$ cat src/rtl/pie_symbol_decoder_if.sv
// ---------------------------------------------------------------------------
// pie_symbol_decoder_if
// Decoded-symbol bus between the PIE front end (master) and the command
// parser (slave).
//   bit_out    decoded data bit, qualified by bit_valid
//   bit_valid  one-cycle strobe per decoded symbol
//   preamble   TRcal was seen in the current frame (Query)
//   rtcal      captured RTcal interval (clk cycles)
//   trcal      captured TRcal interval, 0 when the frame carried none
//   cmd_done   one-cycle end-of-command strobe
//   frame_err  one-cycle framing error strobe
//   busy       decoder is inside a frame
// ---------------------------------------------------------------------------
interface pie_symbol_decoder_if;
    logic       bit_out;
    logic       bit_valid;
    logic       preamble;
    logic [9:0] rtcal;
    logic [9:0] trcal;
    logic       cmd_done;
    logic       frame_err;
    logic       busy;

    modport master (
        output bit_out, bit_valid, preamble, rtcal, trcal,
               cmd_done, frame_err, busy
    );

    modport slave (
        input  bit_out, bit_valid, preamble, rtcal, trcal,
               cmd_done, frame_err, busy
    );
endinterface

$ cat src/rtl/pie_symbol_decoder.sv
// ---------------------------------------------------------------------------
// pie_symbol_decoder
// Gen2 reader-to-tag PIE front end. Synchronizes the demodulator envelope,
// drives an external 10-bit interval counter, measures delimiter / Tari /
// RTcal / optional TRcal and then slices each symbol into a data bit.
//
// Ports
//   clk         system clock
//   reset_n     asynchronous active-low reset
//   demod_in    raw envelope (asynchronous), low = reader pulse
//   count       interval counter value
//   overflow    interval counter saturated (count > 750)
//   cnt_clear   registered clear to the interval counter
//   cnt_enable  interval counter enable (= busy)
//   bus         decoded-symbol interface (master side)
//
// Build option
//   PIE_TRCAL_CHECK_EN  when defined, a TRcal candidate is accepted only if
//                       rtcal + rtcal/8 <= sample <= 3*rtcal; otherwise the
//                       frame is rejected with frame_err.
// ---------------------------------------------------------------------------
module pie_symbol_decoder #(
    parameter logic [9:0] DELIM_MIN = 10'd10,
    parameter logic [9:0] DELIM_MAX = 10'd200
) (
    input  logic                  clk,
    input  logic                  reset_n,
    input  logic                  demod_in,
    input  logic [9:0]            count,
    input  logic                  overflow,
    output logic                  cnt_clear,
    output logic                  cnt_enable,
    pie_symbol_decoder_if.master  bus
);

    typedef enum logic [2:0] {
        S_IDLE,
        S_DELIM,
        S_TARI,
        S_RTCAL,
        S_CAL2,
        S_DATA
    } state_t;

    state_t     state_q;
    logic       sync1_q;
    logic       sync2_q;
    logic       hist_q;
    logic       cnt_clear_q;
    logic       bit_out_q;
    logic       bit_valid_q;
    logic       preamble_q;
    logic       cmd_done_q;
    logic       frame_err_q;
    logic       got_bit_q;
    logic [9:0] rtcal_q;
    logic [9:0] trcal_q;

    logic       fall_det;
    logic       rise_det;
    logic [9:0] pivot;
    logic       bit_slice;
    logic       trcal_ok;

    // Edges are taken between the second synchronizer flop and the history
    // flop, so the interval counter value seen alongside an edge is the
    // count for that edge.
    assign fall_det  = hist_q & ~sync2_q;
    assign rise_det  = ~hist_q & sync2_q;
    assign pivot     = {1'b0, rtcal_q[9:1]};
    assign bit_slice = (count >= pivot);

`ifdef PIE_TRCAL_CHECK_EN
    logic [11:0] sample_w;
    logic [11:0] trcal_lo;
    logic [11:0] trcal_hi;

    // 3*rtcal reaches 12 bits, so the whole window is evaluated at 12 bits.
    assign sample_w = {2'b00, count};
    assign trcal_lo = {2'b00, rtcal_q} + {5'b00000, rtcal_q[9:3]};
    assign trcal_hi = {2'b00, rtcal_q} * 12'd3;
    assign trcal_ok = (sample_w >= trcal_lo) && (sample_w <= trcal_hi);
`else
    assign trcal_ok = 1'b1;
`endif

    always_ff @(posedge clk or negedge reset_n) begin
        if (!reset_n) begin
            state_q     <= S_IDLE;
            sync1_q     <= 1'b1;
            sync2_q     <= 1'b1;
            hist_q      <= 1'b1;
            cnt_clear_q <= 1'b1;
            bit_out_q   <= 1'b0;
            bit_valid_q <= 1'b0;
            preamble_q  <= 1'b0;
            cmd_done_q  <= 1'b0;
            frame_err_q <= 1'b0;
            got_bit_q   <= 1'b0;
            rtcal_q     <= 10'd0;
            trcal_q     <= 10'd0;
        end else begin
            sync1_q <= demod_in;
            sync2_q <= sync1_q;
            hist_q  <= sync2_q;

            // Strobes default low; each branch raises at most one of them.
            bit_valid_q <= 1'b0;
            cmd_done_q  <= 1'b0;
            frame_err_q <= 1'b0;
            cnt_clear_q <= 1'b0;

            if (state_q == S_IDLE) begin
                // Counter held cleared while idle; the clear also stays up
                // for the cycle after the opening falling edge.
                cnt_clear_q <= 1'b1;
                got_bit_q   <= 1'b0;
                if (fall_det) begin
                    state_q <= S_DELIM;
                end
            end else if (overflow) begin
                // Overflow outranks any edge arriving in the same cycle.
                state_q     <= S_IDLE;
                cnt_clear_q <= 1'b1;
                if (state_q == S_DATA && sync2_q) begin
                    // Line parked high after the last symbol: end of command,
                    // provided at least one bit was actually delivered.
                    if (got_bit_q) begin
                        cmd_done_q <= 1'b1;
                    end else begin
                        frame_err_q <= 1'b1;
                    end
                end else if (!(state_q == S_DELIM && sync2_q)) begin
                    frame_err_q <= 1'b1;
                end
            end else if (rise_det) begin
                cnt_clear_q <= 1'b1;
                case (state_q)
                    S_DELIM: begin
                        // An out-of-range delimiter is simply not a frame.
                        if (count >= DELIM_MIN && count <= DELIM_MAX) begin
                            state_q <= S_TARI;
                        end else begin
                            state_q <= S_IDLE;
                        end
                    end
                    S_TARI: begin
                        state_q <= S_RTCAL;
                    end
                    S_RTCAL: begin
                        rtcal_q <= count;
                        state_q <= S_CAL2;
                    end
                    S_CAL2: begin
                        if (count > rtcal_q) begin
                            if (trcal_ok) begin
                                trcal_q    <= count;
                                preamble_q <= 1'b1;
                                state_q    <= S_DATA;
                            end else begin
                                frame_err_q <= 1'b1;
                                state_q     <= S_IDLE;
                            end
                        end else begin
                            // No TRcal: this interval is already data.
                            preamble_q  <= 1'b0;
                            trcal_q     <= 10'd0;
                            bit_out_q   <= bit_slice;
                            bit_valid_q <= 1'b1;
                            got_bit_q   <= 1'b1;
                            state_q     <= S_DATA;
                        end
                    end
                    S_DATA: begin
                        if (count > rtcal_q) begin
                            frame_err_q <= 1'b1;
                            state_q     <= S_IDLE;
                        end else begin
                            bit_out_q   <= bit_slice;
                            bit_valid_q <= 1'b1;
                            got_bit_q   <= 1'b1;
                        end
                    end
                    default: begin
                        state_q <= S_IDLE;
                    end
                endcase
            end
        end
    end

    assign cnt_clear     = cnt_clear_q;
    assign cnt_enable    = (state_q != S_IDLE);
    assign bus.busy      = (state_q != S_IDLE);
    assign bus.bit_out   = bit_out_q;
    assign bus.bit_valid = bit_valid_q;
    assign bus.preamble  = preamble_q;
    assign bus.rtcal     = rtcal_q;
    assign bus.trcal     = trcal_q;
    assign bus.cmd_done  = cmd_done_q;
    assign bus.frame_err = frame_err_q;

endmodule
$ cat src/flat_wrapper.sv
// flat-port wrapper written by rule: the top's interface ports become plain ports
module pie_symbol_decoder_flat 
#(
    parameter logic [9:0] DELIM_MIN = 10'd10,
    parameter logic [9:0] DELIM_MAX = 10'd200
)
  (clk, reset_n, demod_in, count, overflow, cnt_clear, cnt_enable, bus_bit_out, bus_bit_valid, bus_preamble, bus_rtcal, bus_trcal, bus_cmd_done, bus_frame_err, bus_busy);
  pie_symbol_decoder_if bus_i ();
  input  logic clk;
  input  logic reset_n;
  input  logic demod_in;
  input  logic [9:0] count;
  input  logic overflow;
  output logic cnt_clear;
  output logic cnt_enable;
  output wire logic [$bits(bus_i.bit_out)-1:0] bus_bit_out;
  output wire logic [$bits(bus_i.bit_valid)-1:0] bus_bit_valid;
  output wire logic [$bits(bus_i.preamble)-1:0] bus_preamble;
  output wire logic [$bits(bus_i.rtcal)-1:0] bus_rtcal;
  output wire logic [$bits(bus_i.trcal)-1:0] bus_trcal;
  output wire logic [$bits(bus_i.cmd_done)-1:0] bus_cmd_done;
  output wire logic [$bits(bus_i.frame_err)-1:0] bus_frame_err;
  output wire logic [$bits(bus_i.busy)-1:0] bus_busy;
  assign bus_bit_out = bus_i.bit_out;
  assign bus_bit_valid = bus_i.bit_valid;
  assign bus_preamble = bus_i.preamble;
  assign bus_rtcal = bus_i.rtcal;
  assign bus_trcal = bus_i.trcal;
  assign bus_cmd_done = bus_i.cmd_done;
  assign bus_frame_err = bus_i.frame_err;
  assign bus_busy = bus_i.busy;
  pie_symbol_decoder #(.DELIM_MIN(DELIM_MIN), .DELIM_MAX(DELIM_MAX)) u_core (.clk(clk), .reset_n(reset_n), .demod_in(demod_in), .count(count), .overflow(overflow), .cnt_clear(cnt_clear), .cnt_enable(cnt_enable), .bus(bus_i));
endmodule
$ cat config.mk
export PLATFORM = ihp-sg13g2
export DESIGN_NAME = pie_symbol_decoder_flat
export DESIGN_NICKNAME = d
export VERILOG_FILES = /design/src/rtl/pie_symbol_decoder_if.sv /design/src/rtl/pie_symbol_decoder.sv /design/src/flat_wrapper.sv
export SDC_FILE = /design/constraint.sdc
export NUM_CORES = 1
export LEC_CHECK = 0
export ABC_AREA = 0
export BUFFER_PORTS_ARGS = -buffer_cell sg13g2_buf_2
export CAP_MARGIN = 30
export CORE_MARGIN = 20
export CORE_UTILIZATION = 54
export CTS_CLUSTER_DIAMETER = 200
export DETAILED_ROUTE_END_ITERATION = 10
export GPL_ROUTABILITY_DRIVEN = 0
export PLACE_DENSITY = 0.86
export SETUP_SLACK_MARGIN = 0.02
export SYNTH_ARGS = -nofsm -noshare
export SYNTH_HDL_FRONTEND = slang
export SYNTH_SLANG_ARGS = --single-unit
$ cat constraint.sdc
create_clock -name clk -period 1.8 [get_ports clk]
set_clock_uncertainty 0.05 [all_clocks]
set_input_delay 0.36 -clock clk [delete_from_list [all_inputs] [get_ports clk]]
set_output_delay 0.36 -clock clk [all_outputs]
set_load 0.005 [all_outputs]
$ cat ihp-sg13g2_excerpts/config.mk
# Excerpt of ihp-sg13g2/config.mk
# The design's config.mk overrides what is set with ?=.
export DONT_USE_CELLS += \
sg13g2_lgcp_1 \
sg13g2_sighold \
sg13g2_slgcp_1 \
sg13g2_dfrbp_2
export IO_PLACER_V ?= Metal2
export IO_PLACER_H ?= Metal3
export MIN_ROUTING_LAYER    ?= Metal2
export MAX_ROUTING_LAYER    ?= Metal5
$ cat ihp-sg13g2_excerpts/tech.lef
# Excerpt of ihp-sg13g2/lef/sg13g2_tech.lef
LAYER Metal2
  TYPE ROUTING ;
  DIRECTION VERTICAL ;
  PITCH 0.48 ;
  WIDTH 0.20 ;
END Metal2
LAYER Metal3
  TYPE ROUTING ;
  DIRECTION HORIZONTAL ;
  PITCH 0.42 ;
  WIDTH 0.20 ;
END Metal3
LAYER Metal4
  TYPE ROUTING ;
  DIRECTION VERTICAL ;
  PITCH 0.48 ;
  WIDTH 0.20 ;
END Metal4
LAYER Metal5
  TYPE ROUTING ;
  DIRECTION HORIZONTAL ;
  PITCH 0.42 ;
  WIDTH 0.20 ;
END Metal5
# Excerpt of ihp-sg13g2/lef/sg13g2_stdcell.lef
SITE CoreSite
  CLASS CORE ;
  SIZE 0.48 BY 3.78 ;
END CoreSite
$ cat ihp-sg13g2_excerpts/setRC.tcl
# Excerpt of ihp-sg13g2/setRC.tcl
# Resistance in kohm and capacitance in pF, per um of wire. Final timing uses extracted values instead.
set_layer_rc -layer Metal2 -resistance 2.53519E-03 -capacitance 1.69121E-04
set_layer_rc -layer Metal3 -resistance 1.54329E-03 -capacitance 1.82832E-04
set_layer_rc -layer Metal4 -resistance 6.31424E-04 -capacitance 1.66454E-04
set_layer_rc -layer Metal5 -resistance 6.84051E-04 -capacitance 8.57431E-05
set_wire_rc -signal -resistance 2.07259E-03 -capacitance 1.73072E-04
set_wire_rc -clock -resistance 2.48603E-03 -capacitance 1.44812E-04
$ cat ihp-sg13g2_excerpts/cells.lib
/* An excerpt, not the whole library; the values are those that the flow read. Cells: for some kinds
   of gate, the type with the most total area after synthesis. Some cells of the worst setup path
   after layout are included. Delay tables are given for some arcs of that path. Of an arc's
   conditions, only those that set its delay on the path are kept. Everything else is left out. */
/* ihp-sg13g2/lib/sg13g2_stdcell_typ_1p20V_25C.lib */
library (sg13g2_stdcell_typ_1p20V_25C) {
  delay_model : table_lookup;
  capacitive_load_unit (1,pf);
  leakage_power_unit : "1pW";
  time_unit : "1ns";
  voltage_unit : "1V";
  nom_temperature : 25;
  nom_voltage : 1.2;
  operating_conditions (sg13g2_stdcell_typ_1p20V_25C) {
    process : 1;
    temperature : 25;
    voltage : 1.2;
  }
  lu_table_template (TIMING_DELAY_7x7ds1) {
    variable_1 : input_net_transition;
    variable_2 : total_output_net_capacitance;
  }
  cell (sg13g2_a221oi_1) {
    area : 14.5152;
    pin (Y) {
      direction : "output";
      function : "!((A1*A2)+(B1*B2)+C1)";
      timing () {
        related_pin : "B1";
        timing_sense : negative_unate;
        timing_type : combinational;
        when : "(A1 * !A2 * B2 * !C1)";
        cell_rise (TIMING_DELAY_7x7ds1) {
          index_1 ("0.0186, 0.0966, 0.174, 0.3294, 0.6408, 1.263, 2.5074");
          index_2 ("0.001, 0.0234, 0.039, 0.0648, 0.108, 0.18, 0.3");
          values ( \
            "0.0954356, 0.296232, 0.433787, 0.660945, 1.04095, 1.67418, 2.72955", \
            "0.122105, 0.32595, 0.464102, 0.691878, 1.0722, 1.70558, 2.76193", \
            "0.141586, 0.351917, 0.490416, 0.718543, 1.0994, 1.73289, 2.78956", \
            "0.169938, 0.40228, 0.54362, 0.772564, 1.15366, 1.78748, 2.84372", \
            "0.207464, 0.48954, 0.64349, 0.881386, 1.26593, 1.90095, 2.95675", \
            "0.254606, 0.618826, 0.801697, 1.06937, 1.4767, 2.12261, 3.17955", \
            "0.323366, 0.80188, 1.03714, 1.36095, 1.83484, 2.5348, 3.6255" \
          );
        }
      }
    }
    pin (A1) {
      direction : "input";
      capacitance : 0.00296655;
    }
    pin (A2) {
      direction : "input";
      capacitance : 0.00300247;
    }
    pin (B1) {
      direction : "input";
      capacitance : 0.00292453;
    }
    pin (B2) {
      direction : "input";
      capacitance : 0.00302059;
    }
    pin (C1) {
      direction : "input";
      capacitance : 0.0028559;
    }
  }
  cell (sg13g2_dfrbpq_1) {
    area : 48.9888;
    cell_leakage_power : 510.516;
    pin (Q) {
      direction : "output";
      function : "IQ";
    }
    pin (CLK) {
      direction : "input";
      capacitance : 0.00276968;
    }
    pin (D) {
      direction : "input";
      capacitance : 0.00141962;
    }
    pin (RESET_B) {
      direction : "input";
      capacitance : 0.00508666;
    }
    ff (IQ,IQN) {
      clear : "RESET_B'";
      clocked_on : "CLK";
      next_state : "D";
    }
  }
  cell (sg13g2_nand2_1) {
    area : 7.2576;
    cell_leakage_power : 81.2456;
    pin (Y) {
      direction : "output";
      function : "!(A*B)";
    }
    pin (A) {
      direction : "input";
      capacitance : 0.00288593;
    }
    pin (B) {
      direction : "input";
      capacitance : 0.00297812;
    }
  }
  cell (sg13g2_o21ai_1) {
    area : 9.072;
    cell_leakage_power : 126.64;
    pin (Y) {
      direction : "output";
      function : "!((A1+A2)*B1)";
      timing () {
        related_pin : "A2";
        timing_sense : negative_unate;
        timing_type : combinational;
        cell_fall (TIMING_DELAY_7x7ds1) {
          index_1 ("0.0186, 0.0966, 0.174, 0.3294, 0.6408, 1.263, 2.5074");
          index_2 ("0.001, 0.0234, 0.039, 0.0648, 0.108, 0.18, 0.3");
          values ( \
            "0.0393224, 0.133673, 0.19786, 0.304057, 0.481726, 0.777599, 1.27088", \
            "0.0625656, 0.168741, 0.233757, 0.340186, 0.518086, 0.81456, 1.30742", \
            "0.0752713, 0.197652, 0.26575, 0.373535, 0.551716, 0.848064, 1.34173", \
            "0.0903018, 0.244209, 0.320506, 0.435625, 0.617644, 0.914489, 1.40805", \
            "0.105905, 0.314431, 0.408094, 0.540585, 0.739224, 1.04678, 1.54334", \
            "0.119384, 0.412472, 0.536391, 0.703169, 0.938571, 1.28172, 1.80436", \
            "0.127418, 0.532428, 0.707497, 0.935265, 1.23622, 1.65535, 2.25106" \
          );
        }
      }
    }
    pin (A1) {
      direction : "input";
      capacitance : 0.00337155;
    }
    pin (A2) {
      direction : "input";
      capacitance : 0.0033406;
    }
    pin (B1) {
      direction : "input";
      capacitance : 0.00320963;
    }
  }
  cell (sg13g2_or2_1) {
    area : 9.072;
    pin (X) {
      direction : "output";
      function : "(A+B)";
      timing () {
        related_pin : "B";
        timing_sense : positive_unate;
        timing_type : combinational;
        cell_fall (TIMING_DELAY_7x7ds1) {
          index_1 ("0.0186, 0.0966, 0.174, 0.3294, 0.6408, 1.263, 2.5074");
          index_2 ("0.001, 0.0234, 0.039, 0.0648, 0.108, 0.18, 0.3");
          values ( \
            "0.0860163, 0.150795, 0.186651, 0.244755, 0.340859, 0.500857, 0.767174", \
            "0.117977, 0.183621, 0.219802, 0.277703, 0.373874, 0.533891, 0.800031", \
            "0.140645, 0.207804, 0.244218, 0.302437, 0.398807, 0.558768, 0.825166", \
            "0.173712, 0.24389, 0.280525, 0.338969, 0.435678, 0.595908, 0.862273", \
            "0.219241, 0.296161, 0.333912, 0.39195, 0.488291, 0.648049, 0.914875", \
            "0.278542, 0.368128, 0.406942, 0.465618, 0.561354, 0.720658, 0.987016", \
            "0.355177, 0.464747, 0.507278, 0.568846, 0.667107, 0.827075, 1.09223" \
          );
        }
      }
    }
    pin (A) {
      direction : "input";
      capacitance : 0.00246875;
    }
    pin (B) {
      direction : "input";
      capacitance : 0.00229712;
    }
  }
}
## After elaboration in Yosys (flattened, before gate mapping)

Index checks and enable logic that the tools add are counted.

- Reductions and logical operators: 14
- Mux-type cells: 33
- $lt $le $gt $ge: 4
- Bitwise operators: 7
- Eq/ne operators: 9

Operators with widths:

| kind | number |
|---|---|
| 1-bit 2-to-1 mux | 25 |
| 3-bit 2-to-1 mux | 5 |
| 3-bit case mux with 5 select lines | 1 |
| 4-bit AND reduction | 3 |
| 10-bit by 4-bit >= comparator with 1-bit output (second input constant) | 1 |
| 10-bit by 9-bit >= comparator with 1-bit output | 1 |
| 10-bit greater-than comparator | 1 |
| 10-bit by 8-bit less-or-equal comparator with 1-bit output (second input constant) | 1 |
| 10-bit 2-to-1 mux | 1 |
| 3-bit by 2-bit == test with 1-bit output (second input constant) | 2 |
| 3-bit == test (second input constant) | 2 |
| 2-bit by 1-bit != test with 1-bit output (second input constant) | 3 |
| 3-bit nonzero test | 2 |
| 1-bit inverter | 5 |
| 5-bit AND reduction | 1 |
| 4-bit by 3-bit != test with 1-bit output (second input constant) | 1 |
| 2-bit nonzero test | 2 |
| 3-bit by 1-bit == test with 1-bit output (second input constant) | 1 |
| 1-bit logical AND | 3 |
| 3-bit zero test | 1 |
| 3-bit AND reduction | 1 |
| 1-bit AND | 2 |
| 2-bit 2-to-1 mux | 1 |
| 2-bit OR reduction | 1 |

- Output and inout bits: 28
- Word-level logic and storage cells: 80
- Register bits after elaboration: 33
- Input bits: 14

## Depth between registers and ports, before layout

- Depth after elaboration: 7
- Mapped depth: 8
- Mapped depth without buffers: 7

## Least setup slack after synthesis

No wires, ideal clock.

- Kind: input -> register
- From: input count[8]
- To: register u_core.trcal_q[0] (netlist: u_core.bus.trcal[0])
- Data required time: 1.623 ns
- Cell stages on the path: 8
- Setup time: 0.127 ns
- Path slack: 0.368 ns
- Buffers on the path: 1
- Arrival: 1.255 ns
- Cells stage by stage: or2_1 -> a221oi_1 -> nand3_1 -> o21ai_1 -> o21ai_1 -> or2_1 -> buf_4 -> o21ai_1

- Cells in the longest elaborated chain, start to end: 2

Ends and longest elaborated chain:

| item | RTL line | source |
|---|---|---|
| from (decl) | flat_wrapper.sv:12 | `input logic [9:0] count;` |
| 10-bit greater-than comparator | pie_symbol_decoder.sv:155 | `if (count > rtcal_q) begin` |
| 10-bit 2-to-1 mux | pie_symbol_decoder.sv:155 |  |
| to (signal assigned) | pie_symbol_decoder.sv:157 | `trcal_q <= count;` |
| to (decl) | pie_symbol_decoder.sv:57 | `logic [9:0] trcal_q;` |

No other way between the ends.
A chain may end at the register's enable or synchronous reset.

## Worst setup path in the final report

- From: register u_core.rtcal_q[8] (netlist: u_core.bus.rtcal[8])
- To: register u_core.trcal_q[2] (netlist: u_core.bus.trcal[2])

- Cells in the longest elaborated chain, start to end: 2

Ends and longest elaborated chain:

| item | RTL line | source |
|---|---|---|
| from (decl) | pie_symbol_decoder.sv:56 | `logic [9:0] rtcal_q;` |
| from (signal assigned) | pie_symbol_decoder.sv:151 | `rtcal_q <= count;` |
| 10-bit greater-than comparator | pie_symbol_decoder.sv:155 |  |
| 10-bit 2-to-1 mux | pie_symbol_decoder.sv:155 |  |

No other way between the ends.

## The excerpt's cells in the synthesized netlist

Instances and area:

| cell type | number | total area (um2) |
|---|---|---|
| dfrbpq_1 | 33 | 1616.6 |
| o21ai_1 | 35 | 317.5 |
| nand2_1 | 33 | 239.5 |
| a221oi_1 | 4 | 58.1 |
| or2_1 | 3 | 27.2 |
| types not in the excerpt (19) | 96 | 852.7 |
| all cells | 204 | 3111.6 |

## Slew, load and delay along the final worst setup path

Loads are pin plus wire capacitance. Wire resistance can move a delay away from a plain table lookup.

- Kind: register -> register
- Launch clock arrival: 0.2210 ns

Arc by arc:

| cell type | timing arc | edges | wire delay to the input (ns) | input slew (ns) | fanout | load (pF) | arc delay (ns) | arrival at the output (ns) |
|---|---|---|---|---|---|---|---|---|
| dfrbpq_1 | CLK to Q | rise to fall | 0.0000 | 0.0396 | 7 | 0.0325 | 0.2392 | 0.4602 |
| or2_1 | B to X | fall to fall | 0.0004 | 0.1050 | 1 | 0.0041 | 0.1296 | 0.5901 |
| a221oi_1 | B1 to Y | fall to rise | 0.0000 | 0.0322 | 3 | 0.0140 | 0.2168 | 0.8069 |
| nand3_1 | A to Y | rise to fall | 0.0002 | 0.2333 | 2 | 0.0075 | 0.1464 | 0.9534 |
| o21ai_1 | A1 to Y | fall to rise | 0.0001 | 0.1144 | 1 | 0.0053 | 0.1308 | 1.0842 |
| o21ai_1 | A2 to Y | rise to fall | 0.0000 | 0.0930 | 4 | 0.0165 | 0.1345 | 1.2188 |
| or2_1 | A to X | fall to fall | 0.0002 | 0.1140 | 4 | 0.0210 | 0.1854 | 1.4044 |
| buf_8 | A to X | fall to fall | 0.0002 | 0.0827 | 8 | 0.0340 | 0.1053 | 1.5098 |
| o21ai_1 | A2 to Y | fall to rise | 0.0005 | 0.0294 | 1 | 0.0063 | 0.1000 | 1.6102 |

- Arrival: 1.6103 ns
- Data required time: 1.8360 ns
- Path slack: 0.2258 ns

==> results_dict.tcl <==
set metrics [dict create \
    worstPathMaxFanout 8 \
    post_cts_resized 0 \
    initial_core_util_pct 57.5 \
    numClockSinks 33 \
    whs_ns 0.147 \
    drt_iter0_markers 65 \
    finalCritPeriodShare_pct 87.5 \
    required_ns 1.84 \
    firstDrtPassIters 4 \
    portBuffers 41 \
    num_vias 1529 \
    rows 19 \
    clk_pin_slew_worst_paths_ns 0.04 \
    crit_start "u_core.bus.rtcal[8]$_DFFE_PN0P_" \
    drcViolationCount 0 \
    grt_use_metal2_pct 16.7 \
    synth_common_cells "o21ai_1 (35), dfrbpq_1 (33), nand2_1 (33)" \
    yosysUniqueCellTypes 24 \
    via_per_inst 5.73 \
    synthCells 204 \
    synthSimpleGateAreaFrac_pct 22.3 \
    fp.dieH_um 116 \
    min_from "u_core.sync1_q$_DFF_PN1_" \
    ios 42 \
    yosysMostFrequentCell "o21ai_1" \
    drv_fanout 0 \
    yosysTopAreaCell "dfrbpq_1" \
    rsz0062_at_grt "false" \
    cts_buffer_depth 2 \
    r2r-start "u_core.bus.rtcal[8]$_DFFE_PN0P_" \
    startpoint_type "flop" \
    syn_area_per_cell_um2 15.3 \
    antenna_found_initial 0 \
    worst_slew_pin_slew_ns 0.251 \
    path_class "flop to flop" \
    clock_latency_ns 0.22 \
    synth_mux_area_share_pct 0.583 \
    fillers 291 \
    cts_tree "done" \
    die_w_um 116 \
    wl_per_cell_um 22.5 \
    max_freq_mhz 635 \
    multi_input_area_um2 1330 \
    grt_usage_pct 6.30 \
    setup_viol 0 \
    maxCapViolCount 0 \
    synth.top_cell.area_share_pct 52.0 \
    placed_cell_area_um2 3540 \
    grt_first_pass_wirelength_um 9350 \
    drive_gt1_share_pct 19.5 \
    synth_xor_area_share_pct 3.73 \
    metal4_usage_pct 0 \
    syn_nets 218 \
    ys.flop_type "dfrbpq_1" \
    cts_buffers 9 \
    tap_cells 0 \
    status "complete, no violations" \
    grt_pass1_vias 1484 \
    synth_sequential_area_ratio_pct 52.0 \
    final-hold-violation-count 0 \
    irDropWorstVdd_mv 3.30 \
    holdBufCountCts 0 \
    grt_max_degree 9 \
    syn2layout_area_growth_pct 19.1 \
    power_density_nw_per_um2 491 \
    hold_path_class "flop to flop" \
    setup_tns_ns 0 \
    end_kind "flop" \
    die-area_um2 13400 \
    final_net_count 276 \
    synth_seq_cells 33 \
    synthTopCellsByArea "dfrbpq_1 (52%), o21ai_1 (10%), nand2_1 (7.7%), inv_1 (3.7%), nor2_1 (2.8%)" \
    place_hpwl_um 4790 \
    syn-cell-area_um2 3110 \
    leakagePower_nw 122 \
    synth_compound_area_share_pct 16.1 \
    synth_comb_area_leader "simple AND/OR/NAND/NOR gates" \
    final_cell_area_um2 3710 \
    cts-root-buf "buf_4" \
    cp_data_arrival_time_ns 1.61 \
    core-area_um2 5410 \
    antenna_cells 0 \
    slew_headroom_pct 90.0 \
    regArea_um2 1620 \
    grt.busiest_layer "Metal2" \
    period_needed_ns 1.57 \
    wirelength_um 6010 \
    use_metal3_pct 9.46 \
    grt.overflow.total 0 \
    ant_nets 0 \
    cts_setup_buffers 0 \
    slew_viol_final 0 \
    yosys_warnings 1 \
    htreeDepth 3 \
]
## routing by layer
| metal | vias to the layer above | routed length, um |
|---|---|---|
| Metal1 | 829 | - |
| Metal2 | 667 | 3250 |
| Metal3 | 33 | 2620 |
| Metal4 | 0 | 141 |
| Metal5 | - | 0 |
## placed cells by master, fill, tap and decap left out, drive strengths merged
cell type / count
nand4: 1
xnor2: 3
nand2b: 8
o21ai: 35
xor2: 5
inv: 28
dfrbpq: 33
a21o: 1
nand2: 33
and2: 2
a221oi: 4
nor4: 3
nor3: 4
mux2: 1
nor2: 12
nor2b: 6
or2: 3
a22oi: 3
a21oi: 9
nand3b: 3
buf: 62
nand3: 7
and3: 1
## through the flow
stage / power (mW) / utilization, % / std cells / setup WS (ns)
floorplan: 1.33 / - / 204 / 0.368
global placement: 1.45 / 65.4 / 251 / 0.160
detailed placement: 1.46 / 65.4 / 251 / 0.0717
CTS: 1.83 / 68.5 / 267 / 0.249
global route: 1.90 / 68.5 / 267 / 0.103
finish: 1.82 / 68.5 / 267 / 0.226
## report_power, final
| part | internal (mW) | total (mW) | switching, mW |
|---|---|---|---|
| registers | 1.10 | 1.16 | 0.0573 |
| clock network | 0.194 | 0.367 | 0.172 |
| logic | 0.137 | 0.296 | 0.159 |
| total | 1.43 | 1.82 | 0.388 |
## final cells by class
class | instances | share of cell area, %
clock buffer | 9 | 3.52
sequential | 33 | 43.6
inverter | 21 | 3.08
clock inverter | 7 | 1.03
multi-input combinational | 144 | 35.9
timing repair buffer | 53 | 12.9
## final timing paths
| path | endpoint | slack, ns | cells after the start |
|---|---|---|---|
| max | u_core.bus.trcal[2]$_DFFE_PN0P_ | 0.23 | 8 |
| min | u_core.sync2_q$_DFF_PN1_ | 0.15 | 0 |
| max reg2reg | u_core.bus.trcal[2]$_DFFE_PN0P_ | 0.23 | 8 |
| min reg2reg | u_core.sync2_q$_DFF_PN1_ | 0.15 | 0 |
| max in group asynchronous | u_core.bus.trcal[4]$_DFFE_PN0P_ | 0.99 | 3 |
| min in group asynchronous | u_core.sync1_q$_DFF_PN1_ | 0.33 | 1 |
## cells by family after synthesis
kind of cell	after synthesis
xor+xnor	8
mux	1
flops	33
buf+inv	27
compound gates	52
simple gates	83
## worst max-delay path: stages, from the launching register on
cell and delay (ns):
dfrbpq_1 0.24, or2_1 0.13, a221oi_1 0.22, nand3_1 0.15
o21ai_1 0.13, o21ai_1 0.13, or2_1 0.19, buf_8 0.11
o21ai_1 0.10
Note: power is estimated with default switching activity, not from simulation.
